$ cat config.mk
export PLATFORM = ihp-sg13g2
export DESIGN_NAME = ov7670_sensor_emu
export DESIGN_NICKNAME = d
export VERILOG_FILES = /design/src/rtl/ov7670_pkg.sv /design/src/rtl/ov7670_pattern.sv /design/src/rtl/ov7670_sensor_emu.sv
export SDC_FILE = /design/constraint.sdc
export NUM_CORES = 1
export LEC_CHECK = 0
export ABC_AREA = 0
export BUFFER_PORTS_ARGS = -buffer_cell sg13g2_buf_2
export CAP_MARGIN = 20
export CORE_MARGIN = 30
export CORE_UTILIZATION = 25
export DETAILED_ROUTE_END_ITERATION = 7
export PLACE_DENSITY = 0.52
export SYNTH_ARGS = -nofsm -noshare
export SYNTH_HDL_FRONTEND = slang
export SYNTH_SLANG_ARGS = --single-unit
export TNS_END_PERCENT = 5
$ cat constraint.sdc
create_clock -name clk100 -period 2.1 [get_ports clk100]
set_clock_uncertainty 0.15 [all_clocks]
set_input_delay 0.63 -clock clk100 [delete_from_list [all_inputs] [get_ports clk100]]
set_output_delay 0.63 -clock clk100 [all_outputs]
set_load 0.05 [all_outputs]
$ cat src/rtl/ov7670_pkg.sv
// rtl/ov7670_pkg.sv - shared state encodings, mode codes and bar colour table
package ov7670_pkg;

    localparam logic [2:0] ST_IDLE   = 3'd0;
    localparam logic [2:0] ST_VSYNC  = 3'd1;
    localparam logic [2:0] ST_VBP    = 3'd2;
    localparam logic [2:0] ST_ACTIVE = 3'd3;
    localparam logic [2:0] ST_VFP    = 3'd4;

    localparam logic [1:0] MODE_BARS  = 2'd0;
    localparam logic [1:0] MODE_GRAD  = 2'd1;
    localparam logic [1:0] MODE_SOLID = 2'd2;
    localparam logic [1:0] MODE_RSVD  = 2'd3;

    // RGB565 colour of each of the eight vertical bars, left to right
    function automatic logic [15:0] bar_colour(input logic [2:0] idx);
        case (idx)
            3'd0:    return 16'hFFFF;
            3'd1:    return 16'hFFE0;
            3'd2:    return 16'h07FF;
            3'd3:    return 16'h07E0;
            3'd4:    return 16'hF81F;
            3'd5:    return 16'hF800;
            3'd6:    return 16'h001F;
            default: return 16'h0000;
        endcase
    endfunction

endpackage

$ cat src/rtl/ov7670_pattern.sv
// rtl/ov7670_pattern.sv - combinational test-pattern pixel generator
// Ports: mode (pattern select), x/y (0-based active coordinates),
//        solid (latched colour), rgb (RGB565 pixel out)
module ov7670_pattern
    import ov7670_pkg::*;
#(
    parameter int H_ACTIVE = 640
) (
    input  logic [1:0]  mode,
    input  logic [15:0] x,
    input  logic [15:0] y,
    input  logic [15:0] solid,
    output logic [15:0] rgb
);

    localparam int          BAR_W   = (H_ACTIVE / 8 > 0) ? H_ACTIVE / 8 : 1;
    localparam logic [15:0] BAR_W16 = 16'(BAR_W);

    logic [15:0] bar_idx;

    always_comb begin
        // pixels beyond 8*BAR_W (H_ACTIVE not a multiple of 8) stay in the last bar
        bar_idx = x / BAR_W16;
        if (bar_idx > 16'd7) begin
            bar_idx = 16'd7;
        end
        case (mode)
            MODE_GRAD:  rgb = x + y;
            MODE_SOLID: rgb = solid;
            MODE_BARS,
            MODE_RSVD:  rgb = bar_colour(bar_idx[2:0]);
            default:    rgb = bar_colour(bar_idx[2:0]);
        endcase
    end

endmodule

$ cat src/rtl/ov7670_sensor_emu.sv
// rtl/ov7670_sensor_emu.sv - OV7670 camera output emulator (PCLK/VSYNC/HREF/D)
// Ports: clk100/reset (async high), enable (run request), mode/solid_rgb
//        (pattern, latched at frame start), ov_pclk/ov_vsync/ov_href/ov_d
//        (sensor bus), frame_done (one-cycle end-of-frame pulse)
module ov7670_sensor_emu
    import ov7670_pkg::*;
#(
    parameter int H_ACTIVE  = 640,
    parameter int H_TOTAL   = 784,
    parameter int V_ACTIVE  = 480,
    parameter int VS_LINES  = 3,
    parameter int VBP_LINES = 17,
    parameter int V_TOTAL   = 510,
    parameter int PCLK_DIV  = 4
) (
    input  logic        clk100,
    input  logic        reset,
    input  logic        enable,
    input  logic [1:0]  mode,
    input  logic [15:0] solid_rgb,
    output logic        ov_pclk,
    output logic        ov_vsync,
    output logic        ov_href,
    output logic [7:0]  ov_d,
    output logic        frame_done
);

    localparam int HALF = PCLK_DIV / 2;
    localparam int DW   = (HALF > 1) ? $clog2(HALF) : 1;
    localparam int PW   = $clog2(2 * H_TOTAL + 1);
    localparam int LW   = $clog2(V_TOTAL + 1);

    localparam logic [DW-1:0] DIV_LAST  = DW'(HALF - 1);
    localparam logic [PW-1:0] PIX_LAST  = PW'(2 * H_TOTAL - 1);
    localparam logic [PW-1:0] HREF_END  = PW'(2 * H_ACTIVE);
    localparam logic [LW-1:0] LINE_LAST = LW'(V_TOTAL - 1);
    localparam logic [LW-1:0] VBP_START = LW'(VS_LINES);
    localparam logic [LW-1:0] ACT_START = LW'(VS_LINES + VBP_LINES);
    localparam logic [LW-1:0] VFP_START = LW'(VS_LINES + VBP_LINES + V_ACTIVE);

    logic [2:0]    state_q, state_d;
    logic [DW-1:0] div_q, div_d;
    logic          pclk_q, pclk_d;
    logic          first_q, first_d;
    logic [PW-1:0] pix_q, pix_d;
    logic [LW-1:0] line_q, line_d;
    logic [1:0]    mode_q, mode_d;
    logic [15:0]   solid_q, solid_d;
    logic          vsync_q, vsync_d;
    logic          href_q, href_d;
    logic [7:0]    data_q, data_d;
    logic          done_q, done_d;

    logic [PW-1:0] nxt_pix;
    logic [LW-1:0] nxt_line;
    logic          frame_end;
    logic          pclk_fall;
    logic [15:0]   pat_x, pat_y, pix_rgb;

    function automatic logic [2:0] line_state(input logic [LW-1:0] l);
        if (l < VBP_START) return ST_VSYNC;
        if (l < ACT_START) return ST_VBP;
        if (l < VFP_START) return ST_ACTIVE;
        return ST_VFP;
    endfunction

    // Slot to present at the next PCLK fall. The first fall after leaving
    // IDLE presents slot 0 itself rather than advancing past it.
    always_comb begin
        nxt_pix   = pix_q;
        nxt_line  = line_q;
        frame_end = 1'b0;
        if (!first_q) begin
            if (pix_q != PIX_LAST) begin
                nxt_pix = pix_q + PW'(1);
            end else begin
                nxt_pix = '0;
                if (line_q != LINE_LAST) begin
                    nxt_line = line_q + LW'(1);
                end else begin
                    nxt_line  = '0;
                    frame_end = 1'b1;
                end
            end
        end
        pat_x = 16'(nxt_pix >> 1);
        pat_y = 16'(nxt_line - ACT_START);
    end

    ov7670_pattern #(
        .H_ACTIVE (H_ACTIVE)
    ) u_pattern (
        .mode  (mode_q),
        .x     (pat_x),
        .y     (pat_y),
        .solid (solid_q),
        .rgb   (pix_rgb)
    );

    always_comb begin
        state_d   = state_q;
        div_d     = div_q;
        pclk_d    = pclk_q;
        first_d   = first_q;
        pix_d     = pix_q;
        line_d    = line_q;
        mode_d    = mode_q;
        solid_d   = solid_q;
        vsync_d   = vsync_q;
        href_d    = href_q;
        data_d    = data_q;
        done_d    = 1'b0;
        pclk_fall = 1'b0;

        if (state_q == ST_IDLE) begin
            div_d  = '0;
            pclk_d = 1'b0;
            if (enable) begin
                state_d = ST_VSYNC;
                pix_d   = '0;
                line_d  = '0;
                first_d = 1'b1;
                mode_d  = mode;
                solid_d = solid_rgb;
            end
        end else if (div_q == DIV_LAST) begin
            div_d     = '0;
            pclk_d    = ~pclk_q;
            pclk_fall = pclk_q;
        end else begin
            div_d = div_q + DW'(1);
        end

        // Bus outputs only move on the falling PCLK edge so they are settled
        // for the receiver's rising-edge capture.
        if (pclk_fall) begin
            first_d = 1'b0;
            pix_d   = nxt_pix;
            line_d  = nxt_line;
            done_d  = frame_end;
            if (frame_end && !enable) begin
                state_d = ST_IDLE;
                vsync_d = 1'b0;
                href_d  = 1'b0;
                data_d  = 8'h00;
            end else begin
                if (frame_end) begin
                    mode_d  = mode;
                    solid_d = solid_rgb;
                end
                state_d = line_state(nxt_line);
                vsync_d = (state_d == ST_VSYNC);
                href_d  = (state_d == ST_ACTIVE) && (nxt_pix < HREF_END);
                if (!href_d) begin
                    data_d = 8'h00;
                end else if (nxt_pix[0]) begin
                    data_d = pix_rgb[7:0];
                end else begin
                    data_d = pix_rgb[15:8];
                end
            end
        end
    end

    always_ff @(posedge clk100 or posedge reset) begin
        if (reset) begin
            state_q <= ST_IDLE;
            div_q   <= '0;
            pclk_q  <= 1'b0;
            first_q <= 1'b0;
            pix_q   <= '0;
            line_q  <= '0;
            mode_q  <= '0;
            solid_q <= '0;
            vsync_q <= 1'b0;
            href_q  <= 1'b0;
            data_q  <= '0;
            done_q  <= 1'b0;
        end else begin
            state_q <= state_d;
            div_q   <= div_d;
            pclk_q  <= pclk_d;
            first_q <= first_d;
            pix_q   <= pix_d;
            line_q  <= line_d;
            mode_q  <= mode_d;
            solid_q <= solid_d;
            vsync_q <= vsync_d;
            href_q  <= href_d;
            data_q  <= data_d;
            done_q  <= done_d;
        end
    end

    assign ov_pclk    = pclk_q;
    assign ov_vsync   = vsync_q;
    assign ov_href    = href_q;
    assign ov_d       = data_q;
    assign frame_done = done_q;

endmodule

$ cat ihp-sg13g2_excerpts/config.mk
# Excerpt of ihp-sg13g2/config.mk
# A value set with ?= is a default, which the design's own settings replace.
export DONT_USE_CELLS += \
sg13g2_lgcp_1 \
sg13g2_sighold \
sg13g2_slgcp_1 \
sg13g2_dfrbp_2
export IO_PLACER_V ?= Metal2
export IO_PLACER_H ?= Metal3
export MIN_ROUTING_LAYER    ?= Metal2
export MAX_ROUTING_LAYER    ?= Metal5
$ cat ihp-sg13g2_excerpts/tech.lef
# Excerpt of ihp-sg13g2/lef/sg13g2_tech.lef
LAYER Metal2
  TYPE ROUTING ;
  DIRECTION VERTICAL ;
  PITCH 0.48 ;
  WIDTH 0.20 ;
END Metal2
LAYER Metal3
  TYPE ROUTING ;
  DIRECTION HORIZONTAL ;
  PITCH 0.42 ;
  WIDTH 0.20 ;
END Metal3
LAYER Metal4
  TYPE ROUTING ;
  DIRECTION VERTICAL ;
  PITCH 0.48 ;
  WIDTH 0.20 ;
END Metal4
LAYER Metal5
  TYPE ROUTING ;
  DIRECTION HORIZONTAL ;
  PITCH 0.42 ;
  WIDTH 0.20 ;
END Metal5
# Excerpt of ihp-sg13g2/lef/sg13g2_stdcell.lef
SITE CoreSite
  CLASS CORE ;
  SIZE 0.48 BY 3.78 ;
END CoreSite
$ cat ihp-sg13g2_excerpts/setRC.tcl
# Excerpt of ihp-sg13g2/setRC.tcl
# kohm/um and pF/um, for estimates until the routed wires are extracted.
set_layer_rc -layer Metal2 -resistance 2.53519E-03 -capacitance 1.69121E-04
set_layer_rc -layer Metal3 -resistance 1.54329E-03 -capacitance 1.82832E-04
set_layer_rc -layer Metal4 -resistance 6.31424E-04 -capacitance 1.66454E-04
set_layer_rc -layer Metal5 -resistance 6.84051E-04 -capacitance 8.57431E-05
set_wire_rc -signal -resistance 2.07259E-03 -capacitance 1.73072E-04
set_wire_rc -clock -resistance 2.48603E-03 -capacitance 1.44812E-04
$ cat ihp-sg13g2_excerpts/cells.lib
/* Excerpt of the cell library that the flow read, with its values unchanged. Cells: for some kinds
   of gate, the type with the most total area after synthesis (run 1). Some cells of the worst setup
   path after synthesis (run 1) are included. Delay tables are given for some arcs of that path.
   Where several tables fit an arc's edges, the slowest sets its delay; tables that set no delay on
   this path are left out. Further tables are examples, with their first few index points only.
   Everything else is left out. */
/* ihp-sg13g2/lib/sg13g2_stdcell_typ_1p20V_25C.lib */
library (sg13g2_stdcell_typ_1p20V_25C) {
  delay_model : table_lookup;
  capacitive_load_unit (1,pf);
  leakage_power_unit : "1pW";
  time_unit : "1ns";
  voltage_unit : "1V";
  nom_temperature : 25;
  nom_voltage : 1.2;
  operating_conditions (sg13g2_stdcell_typ_1p20V_25C) {
    process : 1;
    temperature : 25;
    voltage : 1.2;
  }
  lu_table_template (TIMING_DELAY_7x7ds1) {
    variable_1 : input_net_transition;
    variable_2 : total_output_net_capacitance;
  }
  power_lut_template (passive_POWER_7x1ds1) {
    variable_1 : input_transition_time;
  }
  cell (sg13g2_a221oi_1) {
    area : 14.5152;
    pin (Y) {
      direction : "output";
      function : "!((A1*A2)+(B1*B2)+C1)";
      max_capacitance : 0.3;
      timing () {
        related_pin : "B1";
        timing_sense : negative_unate;
        timing_type : combinational;
        when : "(A1 * !A2 * B2 * !C1)";
        cell_rise (TIMING_DELAY_7x7ds1) {
          index_1 ("0.0186, 0.0966, 0.174, 0.3294, 0.6408, 1.263, 2.5074");
          index_2 ("0.001, 0.0234, 0.039, 0.0648, 0.108, 0.18, 0.3");
          values ( \
            "0.0954356, 0.296232, 0.433787, 0.660945, 1.04095, 1.67418, 2.72955", \
            "0.122105, 0.32595, 0.464102, 0.691878, 1.0722, 1.70558, 2.76193", \
            "0.141586, 0.351917, 0.490416, 0.718543, 1.0994, 1.73289, 2.78956", \
            "0.169938, 0.40228, 0.54362, 0.772564, 1.15366, 1.78748, 2.84372", \
            "0.207464, 0.48954, 0.64349, 0.881386, 1.26593, 1.90095, 2.95675", \
            "0.254606, 0.618826, 0.801697, 1.06937, 1.4767, 2.12261, 3.17955", \
            "0.323366, 0.80188, 1.03714, 1.36095, 1.83484, 2.5348, 3.6255" \
          );
        }
      }
    }
    pin (A1) {
      direction : "input";
      capacitance : 0.00296655;
      rise_capacitance : 0.00294125;
      fall_capacitance : 0.00299185;
    }
    pin (A2) {
      direction : "input";
      capacitance : 0.00300247;
      rise_capacitance : 0.00305076;
      fall_capacitance : 0.00295419;
    }
    pin (B1) {
      direction : "input";
      capacitance : 0.00292453;
      rise_capacitance : 0.00291621;
      fall_capacitance : 0.00293285;
    }
    pin (B2) {
      direction : "input";
      capacitance : 0.00302059;
      rise_capacitance : 0.00308525;
      fall_capacitance : 0.00295594;
    }
    pin (C1) {
      direction : "input";
      capacitance : 0.0028559;
      rise_capacitance : 0.00293337;
      fall_capacitance : 0.00277843;
    }
  }
  cell (sg13g2_dfrbpq_1) {
    area : 48.9888;
    cell_leakage_power : 510.516;
    pin (Q) {
      direction : "output";
      function : "IQ";
      max_capacitance : 0.3;
      timing () {
        related_pin : "CLK";
        timing_sense : non_unate;
        timing_type : rising_edge;
        cell_rise (TIMING_DELAY_7x7ds1) {
          index_1 ("0.0186, 0.0966, 0.174, 0.3294, 0.6408, 1.263, 2.5074");
          index_2 ("0.001, 0.0234, 0.039, 0.0648, 0.108, 0.18, 0.3");
          values ( \
            "0.156312, 0.221556, 0.264872, 0.336742, 0.456284, 0.655461, 0.98727", \
            "0.193883, 0.259702, 0.303134, 0.374646, 0.494267, 0.693571, 1.02603", \
            "0.219552, 0.28525, 0.328671, 0.400172, 0.519756, 0.718981, 1.05283", \
            "0.258003, 0.323679, 0.367198, 0.438686, 0.558207, 0.75734, 1.0894", \
            "0.313349, 0.378983, 0.422406, 0.494019, 0.613563, 0.812697, 1.14462", \
            "0.389671, 0.455303, 0.498808, 0.570266, 0.689911, 0.889149, 1.22102", \
            "0.492522, 0.55849, 0.601935, 0.673454, 0.793027, 0.992345, 1.32417" \
          );
        }
      }
    }
    pin (CLK) {
      direction : "input";
      capacitance : 0.00276968;
      rise_capacitance : 0.00296935;
      fall_capacitance : 0.00253673;
      internal_power () {
        rise_power (passive_POWER_7x1ds1) {
          index_1 ("0.0186, 0.0966");
          values ( \
            "0.0110468, 0.0106605" \
          );
        }
      }
    }
    pin (D) {
      direction : "input";
      capacitance : 0.00141962;
      rise_capacitance : 0.00140953;
      fall_capacitance : 0.00142972;
    }
    pin (RESET_B) {
      direction : "input";
      capacitance : 0.00508666;
      rise_capacitance : 0.00509659;
      fall_capacitance : 0.00507838;
    }
    ff (IQ,IQN) {
      clear : "RESET_B'";
      clocked_on : "CLK";
      next_state : "D";
    }
  }
  cell (sg13g2_mux2_1) {
    area : 18.144;
    cell_leakage_power : 246.339;
    pin (X) {
      direction : "output";
      function : "(!S*A0)+(S*A1)";
      max_capacitance : 0.3;
    }
    pin (A0) {
      direction : "input";
      capacitance : 0.00278055;
      rise_capacitance : 0.00282301;
      fall_capacitance : 0.00273808;
    }
    pin (A1) {
      direction : "input";
      capacitance : 0.00288461;
      rise_capacitance : 0.0029269;
      fall_capacitance : 0.00284232;
    }
    pin (S) {
      direction : "input";
      capacitance : 0.00505031;
      rise_capacitance : 0.00509659;
      fall_capacitance : 0.00500403;
    }
  }
  cell (sg13g2_nand2_1) {
    area : 7.2576;
    cell_leakage_power : 81.2456;
    pin (Y) {
      direction : "output";
      function : "!(A*B)";
      max_capacitance : 0.3;
    }
    pin (A) {
      direction : "input";
      capacitance : 0.00288593;
      rise_capacitance : 0.00292764;
      fall_capacitance : 0.00284422;
    }
    pin (B) {
      direction : "input";
      capacitance : 0.00297812;
      rise_capacitance : 0.00309603;
      fall_capacitance : 0.0028602;
    }
  }
  cell (sg13g2_o21ai_1) {
    area : 9.072;
    cell_leakage_power : 126.64;
    pin (Y) {
      direction : "output";
      function : "!((A1+A2)*B1)";
      max_capacitance : 0.3;
    }
    pin (A1) {
      direction : "input";
      capacitance : 0.00337155;
      rise_capacitance : 0.00346418;
      fall_capacitance : 0.00327892;
    }
    pin (A2) {
      direction : "input";
      capacitance : 0.0033406;
      rise_capacitance : 0.00352754;
      fall_capacitance : 0.00315366;
    }
    pin (B1) {
      direction : "input";
      capacitance : 0.00320963;
      rise_capacitance : 0.00329962;
      fall_capacitance : 0.00311964;
    }
  }
  cell (sg13g2_xnor2_1) {
    area : 14.5152;
    cell_leakage_power : 194.767;
    pin (Y) {
      direction : "output";
      function : "!(A^B)";
      max_capacitance : 0.3;
    }
    pin (A) {
      direction : "input";
      capacitance : 0.00562179;
      rise_capacitance : 0.00565498;
      fall_capacitance : 0.0055886;
    }
    pin (B) {
      direction : "input";
      capacitance : 0.00508831;
      rise_capacitance : 0.00510961;
      fall_capacitance : 0.00506701;
    }
  }
}
# Word level (Yosys, flattened, before mapping)
# Cells that the tools add are included.
word_totals:
  regBits: 55
  input_bits: 21
  output_inout_bits: 12
  wordCells: 114
op_classes:
  addsub: 5
  div: 1
  magnitude_cmp: 5
  eq_ne: 13
  mux: 66
  bitwise_logic: 1
  reduce_logical: 11
ops:
  columns: ["cell", "n"]
  rows:
  - ["one-hot mux 16 bit (7 select lines)", 1]
  - ["two-way mux 16 bit", 5]
  - ["two-way mux 11 bit", 5]
  - ["two-way mux 9 bit", 6]
  - ["one-hot mux 16 bit (3 select lines)", 1]
  - ["two-way mux 3 bit", 13]
  - ["two-way mux 1 bit", 27]
  - ["two-way mux 8 bit", 3]
  - ["divider 10 x 7 -> 16 bit (second input constant)", 1]
  - ["greater-than comparator 16 x 3 -> 1 bit (second input constant)", 1]
  - ["adder 11 x 10 -> 12 bit", 1]
  - ["adder 11 x 1 -> 11 bit (second input constant)", 1]
  - ["less-than comparator 11 bit (second input constant)", 1]
  - ["inequality test 11 bit (second input constant)", 1]
  - ["two-way mux 2 bit", 5]
  - ["subtractor 9 x 5 -> 10 bit (second input constant)", 1]
  - ["adder 9 x 1 -> 9 bit (second input constant)", 1]
  - ["== test 3 x 2 -> 1 bit (second input constant)", 3]
  - ["== test 3 bit (second input constant)", 3]
  - ["less-than comparator 9 x 2 -> 1 bit (second input constant)", 1]
  - ["less-than comparator 9 x 5 -> 1 bit (second input constant)", 1]
  - ["less-than comparator 9 bit (second input constant)", 1]
  - ["inequality test 9 bit (second input constant)", 1]
  - ["== test 3 x 1 -> 1 bit (second input constant)", 2]
  - ["other kinds (11)", 16]

# Logic depth before layout (Yosys ltp)
# Gate-level depths: netlist (run 1).
logic_depth:
  word_depth: 24
  mapped_depth: 16
  depth_no_buf: 12

# Modules after synthesis
# A second synthesis (run 1) with hierarchy kept.
hier_totals:
  cells_unflattened: 692
  hier_area_um2: 9595.3
modules_own_cells:
  columns: ["module", "n_inst", "cells_each", "area_each_um2", "seq_area_each_um2"]
  rows:
  - ["ov7670_sensor_emu", 1, 334, 5709.8, 2694.4]
  - ["ov7670_pattern", 1, 358, 3885.5, 0.0]

# Worst setup path before layout (run 1)
# OpenSTA, ideal clock, no wires.
synth_timing:
  path_kind: "register to register"
  start: "register pix_q[0]"
  end: "register data_q[1], in the netlist ov_d[1]"
  setup_ps: 122
  arrival_time_ps: 2108
  t_required_ps: 1828
  slack_ps: -281
  stages_incl_launch_ff: 16
  path_buffers: 3
  synth_period_minus_slack_ps: 2381
  path_cell_list: "dfrbpq_1 nor2b_2 buf_4 and4_1 buf_2 xnor2_1 xnor2_1 mux2_1 mux2_1 a221oi_1 or3_1 buf_2 a221oi_1 xnor2_1 a221oi_1 o21ai_1"
synth_between:
  elab_chain_cells: 18
  word_cells_on_any_way: 51
  classes_between: "add/sub: 3; div: 1; order compare: 5; eq/ne: 8; mux: 31; reduce/logical: 3"
synth_lines:
  columns: ["element", "line_no", "text"]
  rows:
  - ["start, declared", "ov7670_sensor_emu.sv:45", "logic [PW-1:0] pix_q, pix_d;"]
  - ["start signal, assigned", "ov7670_sensor_emu.sv:184", "pix_q <= pix_d;"]
  - ["parallel branches: the longest is 17 deep, another holds divider 10 x 7 -> 16 bit", null, null]
  - ["two-way mux 8 bit *", "ov7670_sensor_emu.sv:141", "if (frame_end && !enable) begin"]
  - ["end signal, assigned", "ov7670_sensor_emu.sv:190", "data_q <= data_d;"]
  - ["end, declared", "ov7670_sensor_emu.sv:51", "logic [7:0] data_q, data_d;"]
# Every way passes the cells marked *. The select of a mux whose other input is x is not followed.
# A chain may end at the register's enable or synchronous reset.

# Worst setup path in the final report (run 1)
layout_timing:
  start: "register first_q"
  end: "register data_q[1], in the netlist ov_d[1]"
layout_between:
  elab_chain_cells: 16
  word_cells_on_any_way: 46
  classes_between: "add/sub: 2; div: 1; order compare: 5; eq/ne: 7; mux: 28; reduce/logical: 3"
layout_lines:
  columns: ["element", "line_no", "text"]
  rows:
  - ["start, declared", "ov7670_sensor_emu.sv:44", "logic first_q, first_d;"]
  - ["start signal, assigned", "ov7670_sensor_emu.sv:183", "first_q <= first_d;"]
  - ["parallel branches: the longest is 15 deep, another holds divider 10 x 7 -> 16 bit", null, null]
  - ["two-way mux 8 bit *", "ov7670_sensor_emu.sv:141", null]
# Marks and branches as above.

# Cells and area after synthesis (run 1), for the excerpt's cell types
synth_cells_by_type:
  columns: ["lib_cell", "n", "total_area_um2"]
  rows:
  - ["dfrbpq_1", 55, 2694.4]
  - ["o21ai_1", 59, 535.2]
  - ["mux2_1", 25, 453.6]
  - ["xnor2_1", 27, 391.9]
  - ["nand2_1", 46, 333.8]
  - ["a221oi_1", 15, 217.7]
  - ["types not in the excerpt (29)", 261, 2514.2]
  - ["all cells", 488, 7140.9]

# Cell delays on the worst setup path before layout (run 1)
# OpenSTA, ideal clock, no wires.
synth_path_start:
  path_kind: "register to register"
  launch_clock_arrival_ns: 0.0000
synth_arcs:
  columns: ["lib_cell", "arc", "edges", "input_slew_ns", "fanout", "load_cap_pF", "arc_delay_ns", "out_arrival_ns"]
  rows:
  - ["dfrbpq_1", "CLK->Q", "rise->rise", 0.0000, 5, 0.0203, 0.2034, 0.2034]
  - ["nor2b_2", "B_N->Y", "rise->rise", 0.0911, 1, 0.0039, 0.1224, 0.3257]
  - ["buf_4", "A->X", "rise->rise", 0.0442, 9, 0.0274, 0.1062, 0.4319]
  - ["and4_1", "C->X", "rise->rise", 0.0450, 1, 0.0027, 0.1515, 0.5834]
  - ["buf_2", "A->X", "rise->rise", 0.0377, 5, 0.0172, 0.0901, 0.6735]
  - ["xnor2_1", "B->Y", "rise->rise", 0.0470, 4, 0.0139, 0.1355, 0.8090]
  - ["xnor2_1", "B->Y", "rise->rise", 0.1453, 3, 0.0139, 0.1734, 0.9824]
  - ["mux2_1", "S->X", "rise->fall", 0.1569, 1, 0.0028, 0.1940, 1.1764]
  - ["mux2_1", "A1->X", "fall->fall", 0.0364, 3, 0.0090, 0.1308, 1.3072]
  - ["a221oi_1", "A2->Y", "fall->rise", 0.0524, 2, 0.0052, 0.1693, 1.4765]
  - ["or3_1", "A->X", "rise->rise", 0.1368, 1, 0.0027, 0.1250, 1.6015]
  - ["buf_2", "A->X", "rise->rise", 0.0272, 5, 0.0175, 0.0855, 1.6869]
  - ["a221oi_1", "B2->Y", "rise->fall", 0.0472, 2, 0.0106, 0.1027, 1.7896]
  - ["xnor2_1", "A->Y", "fall->fall", 0.1113, 1, 0.0029, 0.1196, 1.9092]
  - ["a221oi_1", "B1->Y", "fall->rise", 0.0565, 1, 0.0035, 0.1312, 2.0404]
  - ["o21ai_1", "A2->Y", "rise->fall", 0.1170, 1, 0.0014, 0.0680, 2.1084]
synth_capture:
  arrival_time_ns: 2.1084
  t_required_ns: 1.8277
  slack_ns: -0.2807

==> results of run 1 <==
-- worst min-delay path by stage --
stage	startpoint	end	slack, ns	depth (start not counted)
6_report	div_q	div_q	0.13	1
5_1_grt	div_q	div_q	0.14	1
4_1_cts	div_q	div_q	0.13	1
3_5_place_dp	div_q	div_q	0.12	1
3_3_place_gp	div_q	div_q	0.12	1
2_1_floorplan	div_q	div_q	0.11	1
-- repair_timing --
| action | in CTS | in global routing |
|---|---|---|
| setup buffers | 11 | 2 |
| pin swaps | 17 | 10 |
| resized for setup | 11 | 16 |
| cloned | 0 | 0 |
| setup endpoints to repair | 8 | 12 |
-- critical path, cell delays in order, from the launching register on --
cell	delay, ns
dfrbpq_1	0.18
nand2b_1	0.11
buf_4	0.11
nor3_2	0.10
buf_2	0.11
nand3b_1	0.12
buf_1	0.11
a21oi_2	0.09
mux2_1	0.12
mux2_1	0.12
a221oi_1	0.10
or4_1	0.25
a221oi_1	0.17
buf_2	0.13
xnor2_1	0.06
a221oi_1	0.16
o21ai_1	0.08
-- state kept, by name (all words and copies together) (netlist names) --
register	flops
pix_q	11
solid_q	16
ov_d	8
mode_q	2
ov_pclk	1
ov_href	1
state_q	3
first_q	1
ov_vsync	1
div_q	1
line_q	9
frame_done	1
-- through the flow --
step           cell area [sq um]  setup WS (ns)
2_1_floorplan               7150         -0.223
3_3_place_gp                8350         -0.192
5_1_grt                     8820         -0.448
6_report                    8820         -0.274
3_5_place_dp                8350         -0.303
4_1_cts                     8730         -0.199
-- placed cells by master (no fill, tap or decap), drive strengths merged, types with 3 or more instances in the layout --
cell,count
o21ai,59
nand2,48
or2,3
and2,15
nand2b,17
a21oi,32
or3,3
dfrbpq,55
a221oi,15
nor3,11
mux2,25
xor2,7
nor4,10
nor2,35
inv,15
nand3,13
buf,226
a22oi,16
a21o,11
and4,7
nand3b,4
xnor2,27
nor2b,6
and3,3
nand4,6
-- cells in the mapped netlist, types with 10 or more instances --
master / n
nand3_1: 13
mux2_1: 25
a22oi_1: 16
a221oi_1: 15
nor3_1: 10
o21ai_1: 59
xnor2_1: 27
buf_1: 28
nor2_1: 34
a21o_1: 11
nand2b_1: 17
and2_1: 15
a21oi_1: 30
dfrbpq_1: 55
buf_2: 10
nand2_1: 46
inv_1: 14
-- power groups by stage --
stage	Combinational (W)	Sequential, W	Clock [W]
floorplan	0.00000974	0.00138	0
global placement	0.0000341	0.00138	0
detailed placement	0.0000354	0.00138	0
CTS	0.0000354	0.00137	0.000628
global route	0.0000382	0.00137	0.000668
finish	0.0000347	0.00137	0.000620
-- cells by family after synthesis --
family,Yosys count
compound gates,133
xor+xnor,34
buf+inv,58
flops,55
mux,25
simple gates,183
-- metal layers --
| metal | vias to the layer above | routed length [um] | GRT usage |
|---|---|---|---|
| Metal1 | 2134 | - | - |
| Metal3 | 128 | 7840 | 0.0726 |
| Metal5 | - | 0 | 0 |
| Metal2 | 1913 | 9280 | 0.112 |
| Metal4 | 0 | 688 | 0.000926 |
-- final cells by class --
type                    count  area (sq um)  share of cell area
repair buffers            211          1740               0.197
flip-flops and latches     55          2700               0.306
multi-input cells         375          4040               0.458
clock buffers              15           256              0.0290
inverters                  14          78.0             0.00885
clock inverters             1          5.44            0.000617
==> metrics.txt, run 1 <==
placed insts 642; maximum vdd drop 3.10 mV; cts hold-fix bufs 0; width of the die 229 um; die footprint 52400 sq um; Internal 0.00173 W; Reg2Reg Setup Slack -0.27 ns; Final GP Congestion 0.460; largest net degree at the start of global routing 9; cells after synthesis 488; Worst Path Required 2.02 ns; Routed Antenna Nets 0; RSZ-0062 raised after global routing true; sequential cell fraction of total power 0.676; share of layout cells above drive strength 1 0.143; crit path kind reg -> reg; first-pass GRT wire length 27.3 mm; sw frac 0.143; post-synthesis mux area share 0.0635; fin worst setup slack -0.274 ns; Critical path destination ov_d[1]; Pins Over Slew Limit 0; total power 0.00202 W; Synth area leader dfrbpq_1; simple-gate share of the synthesized area 0.232; TritonCTS clock tree built; fill cell count 1928; first drt pass iteration count 4; Compound-Gate Fraction of Synth Area 0.191; Pleak 1230 nW; num ports 33; total CTS buffers 9; Min-Delay Path Class reg -> reg; pins over their fanout limit 0; initial DRC count 179; core area 28000 sq um; Final #Nets 687; Detailed Route WL 17.8 mm; top_reg_cell synth dfrbpq_1; Starting Density 0.255; initial antenna violation count 0; Max Fclk 421 MHz; outcome complete, but fails checks; Synth Net Count 509; vias per inst 6.22; post-synthesis cell type count 35; logic gate share of total power 0.017; vias 4175; Yosys reg bits 55; all-layer global routing usage 0.0453; clk buf depth 2; Layout Cells excl Fill 671; H-tree depth 3; CP arrival 2.29 ns; Max-cap violations 0; Worst Setup SP first_q; largest family of logic cells by synthesized area simple AND/OR/NAND/NOR gates; total grt overflow 0; Mapped Avg Cell Area 14.6 sq um; tap cell count 0; measured slew at the worst slew-check pin 0.419 ns; worst-case reg-to-reg path depth 16; Clock power frac 0.307; port bufs 32; crit share post-route 1.13; Final Critical Period 2.37 ns; final hold vios 0; routed wire length per instance 26.5 um; clock transition at the registers of the reported paths 0.04 ns; failing checks negative setup slack; Yosys Warn Count 1; pwr dens 229 nW/um^2; setup TNS -1.82 ns; Clock Root Buffer buf_8; origin of the critical flop-to-flop path first_q; Yosys top cell area share 0.377; Die Ht 229 um; area growth from synthesis to layout 23.5%; vias in the first global route 4196; XOR/XNOR share of the synthesized area 0.0691; P_sw 0.000289 W; utilization after layout 0.315; Crit Path Max Fanout 4; row count 44; final setup fails 8; Slew headroom 0.833; Min Hold Slack 0.128 ns; # DRC 0; Worst-Skew Late Latency 0.18 ns; HPWL after DPL 14.4 mm; Startpoint Class register; CP Capture Type register; Post-Syn Area 7140 sq um; sequential cell area fraction in the yosys report 0.377; CTS Sinks 55; r2r endpoint ov_d[1]; main area contributors after synthesis dfrbpq_1 38%, o21ai_1 7.5%, mux2_1 6.4%; Ant. Diodes 0
Note: power is estimated with default switching activity, not from simulation.
==> run 2, diff against run 1 <==
Settings changed: CORE_UTILIZATION 25 to 43, PLACE_DENSITY 0.52 to 0.74.
==> run 2 against run 1 <==
Net effect: the run still ends with negative setup slack unresolved; utilization is 20 points higher; clock-buffer cell count unchanged; final area is 3.0% lower; highest routed layer is now Metal5.
==> metrics.txt, run 2 (same netlist as run 1, synthesis figures left out) <==
routed wire length per instance 24.3 um (was 26.5 um); DR WL Metal4 1.13 mm (was 688 um); # DRC 0 (unchanged); tap cell count 0 (unchanged); Reg2Reg Setup Slack -0.30 ns (was -0.27 ns); Min-Delay Path Class reg -> reg (unchanged); pwr dens 213 nW/um^2 (was 229 nW/um^2); die footprint 35700 sq um (was 52400 sq um); Pins Over Slew Limit 0 (unchanged); Final #Nets 673 (was 687); Critical path destination ov_d[4] (was ov_d[1]); share of layout cells above drive strength 1 0.129 (was 0.143); fill cell count 958 (was 1928); measured slew at the worst slew-check pin 0.325 ns (was 0.419 ns); maximum vdd drop 5.28 mV (was 3.10 mV); Startpoint Class register (unchanged); r2r endpoint ov_d[4] (was ov_d[1]); Max Fclk 417 MHz (was 421 MHz); Pleak 534 nW (was 1230 nW); clock transition at the registers of the reported paths 0.06 ns (was 0.04 ns); largest net degree at the start of global routing 9 (unchanged); fin worst setup slack -0.296 ns (was -0.274 ns); total grt overflow 0 (unchanged); CP Capture Type register (unchanged); clk buf depth 2 (unchanged); Routed Antenna Nets 0 (unchanged); total power 0.00182 W (was 0.00202 W); pins over their fanout limit 0 (unchanged); final setup fails 8 (unchanged); commonest non-fill, non-tap cell in the layout buf_1 (unchanged); Final GP Congestion 0.483 (was 0.460); all-layer global routing usage 0.0598 (was 0.0453); Detailed Route WL 16.0 mm (was 17.8 mm); Metal2 wire length 8.60 mm (was 9.28 mm); vias in the first global route 4033 (was 4196); vias 4212 (was 4175); Crit Path Max Fanout 5 (was 4); most frequent cells in the layout 146 x buf_1, 59 x o21ai_1, 52 x buf_2, 50 x dfrbpq_1, 46 x nand2_1 (was 155 x buf_1, 59 x o21ai_1, 53 x buf_2, 52 x dfrbpq_1, 45 x nand2_1); Worst Path Required 2.05 ns (was 2.02 ns); first drt pass iteration count 5 (was 4); CTS Sinks 55 (unchanged); TritonCTS clock tree built (unchanged); total CTS buffers 9 (unchanged); width of the die 189 um (was 229 um); Max-cap violations 0 (unchanged); origin of the critical flop-to-flop path pix_q[0] (was first_q); port bufs 32 (unchanged); Clock Root Buffer buf_4 (was buf_8); failing checks negative setup slack (unchanged); Most flops, register solid_q (unchanged); Worst-Skew Late Latency 0.24 ns (was 0.18 ns); Final Critical Period 2.40 ns (was 2.37 ns); outcome complete, but fails checks (unchanged); initial DRC count 292 (was 179); initial antenna violation count 0 (unchanged); routed wl Metal3 6.25 mm (was 7.84 mm); Slew headroom 0.870 (was 0.833); final hold vios 0 (unchanged); core area 16500 sq um (was 28000 sq um); area growth from synthesis to layout 19.7% (was 23.5%); CP arrival 2.35 ns (was 2.29 ns); final instance area 8550 sq um (was 8820 sq um); worst-case reg-to-reg path depth 15 (was 16); Placed Instance Area 8300 sq um (was 8350 sq um); num ports 33 (unchanged); Largest regs solid_q (16), pix_q (11), line_q (9) (unchanged); Die Ht 189 um (was 229 um); Ant. Diodes 0 (unchanged); HPWL after DPL 13.0 mm (was 14.4 mm); Starting Density 0.434 (was 0.255); Worst Setup SP pix_q[0] (was first_q); crit path kind reg -> reg (unchanged); vias per inst 6.41 (was 6.22); first-pass GRT wire length 25.5 mm (was 27.3 mm); RSZ-0062 raised after global routing true (unchanged); row count 34 (was 44); crit share post-route 1.14 (was 1.13); H-tree depth 3 (unchanged); number of flip-flops in the largest register 16 (unchanged)
run 2: critical path, stage by stage, from the launching register on:
cell	delay, ns
dfrbpq_2	0.20
nor2b_2	0.14
and4_1	0.18
xnor2_1	0.15
xnor2_1	0.15
mux2_1	0.19
mux2_1	0.16
a221oi_1	0.20
buf_1	0.11
or3_1	0.10
buf_1	0.08
a22oi_1	0.06
o21ai_1	0.10
buf_2	0.13
a21oi_2	0.04
o21ai_1	0.12
run 2: worst min path at each step:
stage               start    end  slack (ns)  cells after the start
finish              div_q  div_q        0.13                      1
global route        div_q  div_q        0.16                      1
CTS                 div_q  div_q        0.14                      1
detailed placement  div_q  div_q        0.12                      1
global placement    div_q  div_q        0.12                      1
floorplan           div_q  div_q        0.11                      1
run 2: report_power, final:
group	switching, W	internal [W]
clock	0.000235	0.000192
sequential	0	0.00136
combinational	0.0000179	0.0000127
total	0.000253	0.00156
run 2: per-layer routing:
metal,vias up,part of all wire,GRT usage
Metal5,-,0.00056,0
Metal1,2101,-,-
Metal3,216,0.39,0.0839
Metal2,1893,0.54,0.162
Metal4,2,0.070,0.00271
run 2: stage by stage:
stage          TNS (ns)  setup slack, ns  hold slack [ns]  cells  utilization
2_1_floorplan     -1.41           -0.223            0.106    488            -
3_3_place_gp      -1.08           -0.164            0.118    638        0.504
3_5_place_dp      -1.76           -0.253            0.122    638        0.504
4_1_cts           -1.84           -0.259            0.137    656        0.517
5_1_grt           -3.24           -0.453            0.159    657        0.519
6_report          -2.12           -0.296            0.134    657        0.519
run 2: what timing repair did:
action / CTS / global route
cloned: 0 / 0
gates resized for setup: 4 / 8
hold buffers: 0 / 0
pin swaps: 8 / 8
setup endpoints to repair: 8 / 12
setup buffers: 2 / 1
run 2: cell type report:
class | instances | area [sq um] | share of cell area
multi-input cells | 375 | 4010 | 0.469
flip-flops and latches | 55 | 2700 | 0.316
repair buffers | 197 | 1580 | 0.185
clock buffers | 15 | 174 | 0.0204
inverters | 14 | 76.2 | 0.00891
clock inverters | 1 | 5.44 | 0.000637
==> run 3, diff against run 2 <==
Settings changed: CORE_ASPECT_RATIO set to 1.1.
==> run 3 against run 2 <==
Net effect: the flow still finishes with violations (negative setup slack); final area is 2.9% higher; die area hardly changed; critical path depth up 1; utilization grew 2.4 points; fmax decreased by 3.9%; cell count grew 5.0%; worst setup slack lost 0.097 ns; combinational power is 1% higher; first-iteration DRC count is 5.5% lower; clock power grew 2%; total power is 0.48% higher; sequential power hardly changed; largest cell class unchanged; largest power group unchanged; highest routed layer unchanged.
==> metrics.txt, run 3 (same netlist as run 1, synthesis figures left out) <==
Pins Over Slew Limit 0 (unchanged); Slew headroom 0.858 (was 0.870); Critical path destination ov_d[1] (was ov_d[4]); Max-cap violations 0 (unchanged); Min-Delay Path Class reg -> reg (unchanged); Crit Path Max Fanout 5 (unchanged); Worst Setup SP first_q (was pix_q[0]); num ports 33 (unchanged); initial antenna violation count 0 (unchanged); hold path start ov_vsync (was div_q); Die Ht 195 um (was 189 um); area growth from synthesis to layout 23.2% (was 19.7%); row count 35 (was 34); Ant. Diodes 0 (unchanged); clk buf depth 2 (unchanged); tap cell count 0 (unchanged); r2r endpoint ov_d[1] (was ov_d[4]); CP Capture Type register (unchanged); width of the die 183 um (was 189 um); pwr dens 208 nW/um^2 (was 213 nW/um^2); Worst Path Required 2.06 ns (was 2.05 ns); most frequent cells in the layout 173 x buf_1, 61 x buf_2, 59 x o21ai_1, 49 x dfrbpq_1, 46 x nand2_1 (was 146 x buf_1, 59 x o21ai_1, 52 x buf_2, 50 x dfrbpq_1, 46 x nand2_1); H-tree depth 3 (unchanged); outcome complete, but fails checks (unchanged); final hold vios 0 (unchanged); vias in the first global route 4179 (was 4033); port bufs 32 (unchanged); RSZ-0062 raised after global routing true (unchanged); fin worst setup slack -0.393 ns (was -0.296 ns); # DRC 0 (unchanged); Clock Root Buffer buf_4 (unchanged); all-layer global routing usage 0.0634 (was 0.0598); Most flops, register solid_q (unchanged); Largest regs solid_q (16), pix_q (11), line_q (9) (unchanged); number of flip-flops in the largest register 16 (unchanged); largest net degree at the start of global routing 9 (unchanged); vias 4369 (was 4212); pins over their fanout limit 0 (unchanged); CP arrival 2.46 ns (was 2.35 ns); Final GP Congestion 0.489 (was 0.483); placed insts 643 (was 638); Final #Nets 706 (was 673); Max Fclk 401 MHz (was 417 MHz); CTS Sinks 55 (unchanged); final setup fails 9 (was 8); Layout Cells excl Fill 690 (was 657); measured slew at the worst slew-check pin 0.356 ns (was 0.325 ns); vias per inst 6.33 (was 6.41); crit share post-route 1.19 (was 1.14); HPWL after DPL 13.4 mm (was 13.0 mm); share of layout cells above drive strength 1 0.142 (was 0.129); Reg2Reg Setup Slack -0.39 ns (was -0.30 ns); utilization after layout 0.543 (was 0.519); fill cell count 923 (was 958); TritonCTS clock tree built (unchanged); register area 2710 sq um (was 2700 sq um); Routed Antenna Nets 0 (unchanged); origin of the critical flop-to-flop path first_q (was pix_q[0]); commonest non-fill, non-tap cell in the layout buf_1 (unchanged); failing checks negative setup slack (unchanged); total grt overflow 0 (unchanged); worst-case reg-to-reg path depth 16 (was 15); first-pass GRT wire length 27.1 mm (was 25.5 mm); multi-input logic area 4030 sq um (was 4010 sq um); total CTS buffers 9 (unchanged); Pleak 505 nW (was 534 nW); core area 16200 sq um (was 16500 sq um); crit path kind reg -> reg (unchanged); Detailed Route WL 17.4 mm (was 16.0 mm); Final Critical Period 2.49 ns (was 2.40 ns); routed wire length per instance 25.2 um (was 24.3 um); first drt pass iteration count 4 (was 5); Worst-Skew Late Latency 0.23 ns (was 0.24 ns); Startpoint Class register (unchanged); Min Hold Slack 0.140 ns (was 0.134 ns); clock transition at the registers of the reported paths 0.06 ns (about the same); maximum vdd drop 3.92 mV (was 5.28 mV); initial DRC count 276 (was 292); Starting Density 0.441 (was 0.434); die footprint 35700 sq um (about the same)
==> run 3: how the worst min path moves through the flow <==
stage | endpoint | depth (start not counted)
after floorplan | div_q | 1
after global placement | div_q | 1
after detailed placement | div_q | 1
after CTS | div_q | 1
after global routing | div_q | 1
final | ov_vsync | 2
==> run 3: routing by layer <==
| layer | up-vias | share of wire | global-route usage | wire length [um] |
|---|---|---|---|---|
| Metal5 | - | 0.00069 | 0 | 12 |
| Metal4 | 2 | 0.080 | 0.00281 | 1390 |
| Metal3 | 238 | 0.38 | 0.0868 | 6650 |
| Metal2 | 1959 | 0.54 | 0.174 | 9310 |
| Metal1 | 2170 | - | - | - |
==> run 3: repair_timing <==
| item | 4_1_cts | 5_1_grt |
|---|---|---|
| setup endpoints to repair | 8 | 13 |
| resized for setup | 12 | 19 |
| setup buffers | 22 | 9 |
| pin swaps | 20 | 22 |
| hold buffers | 0 | 0 |
==> run 3: metrics by stage <==
step / total power [W] / worst slack (ns) / TNS (ns) / instance area, sq um
CTS: 0.00184 / -0.240 / -1.62 / 8660
finish: 0.00183 / -0.393 / -2.90 / 8800
floorplan: 0.00139 / -0.223 / -1.41 / 7150
detailed placement: 0.00141 / -0.281 / -1.97 / 8280
global placement: 0.00141 / -0.142 / -0.948 / 8280
global route: 0.00188 / -0.556 / -4.53 / 8800
==> run 3: final cells by class <==
class,instances,share of cell area
Clock buffer,15,0.0198
Timing Repair Buffer,230,0.205
Sequential cell,55,0.307
Inverter,14,0.00866
Clock inverter,1,0.000619
Multi-Input combinational cell,375,0.458
==> run 3: worst max-delay path, cell delays in order, from the launching register on <==
cell and delay, ns:
dfrbpq_1 0.19, nand2b_2 0.14, buf_8 0.10, nor3_2 0.10
buf_2 0.12, nand3b_1 0.17, and2_1 0.14, a21o_1 0.11
o21ai_1 0.12, buf_2 0.12, a221oi_1 0.09, or3_1 0.21
a221oi_1 0.15, buf_2 0.12, xnor2_1 0.08, a221oi_1 0.16
o21ai_1 0.10
==> run 3: power breakdown <==
part	switching, W	internal [W]
Clock	0.000244	0.000192
Combinational	0.0000185	0.0000126
Sequential	0	0.00136
Total	0.000262	0.00156
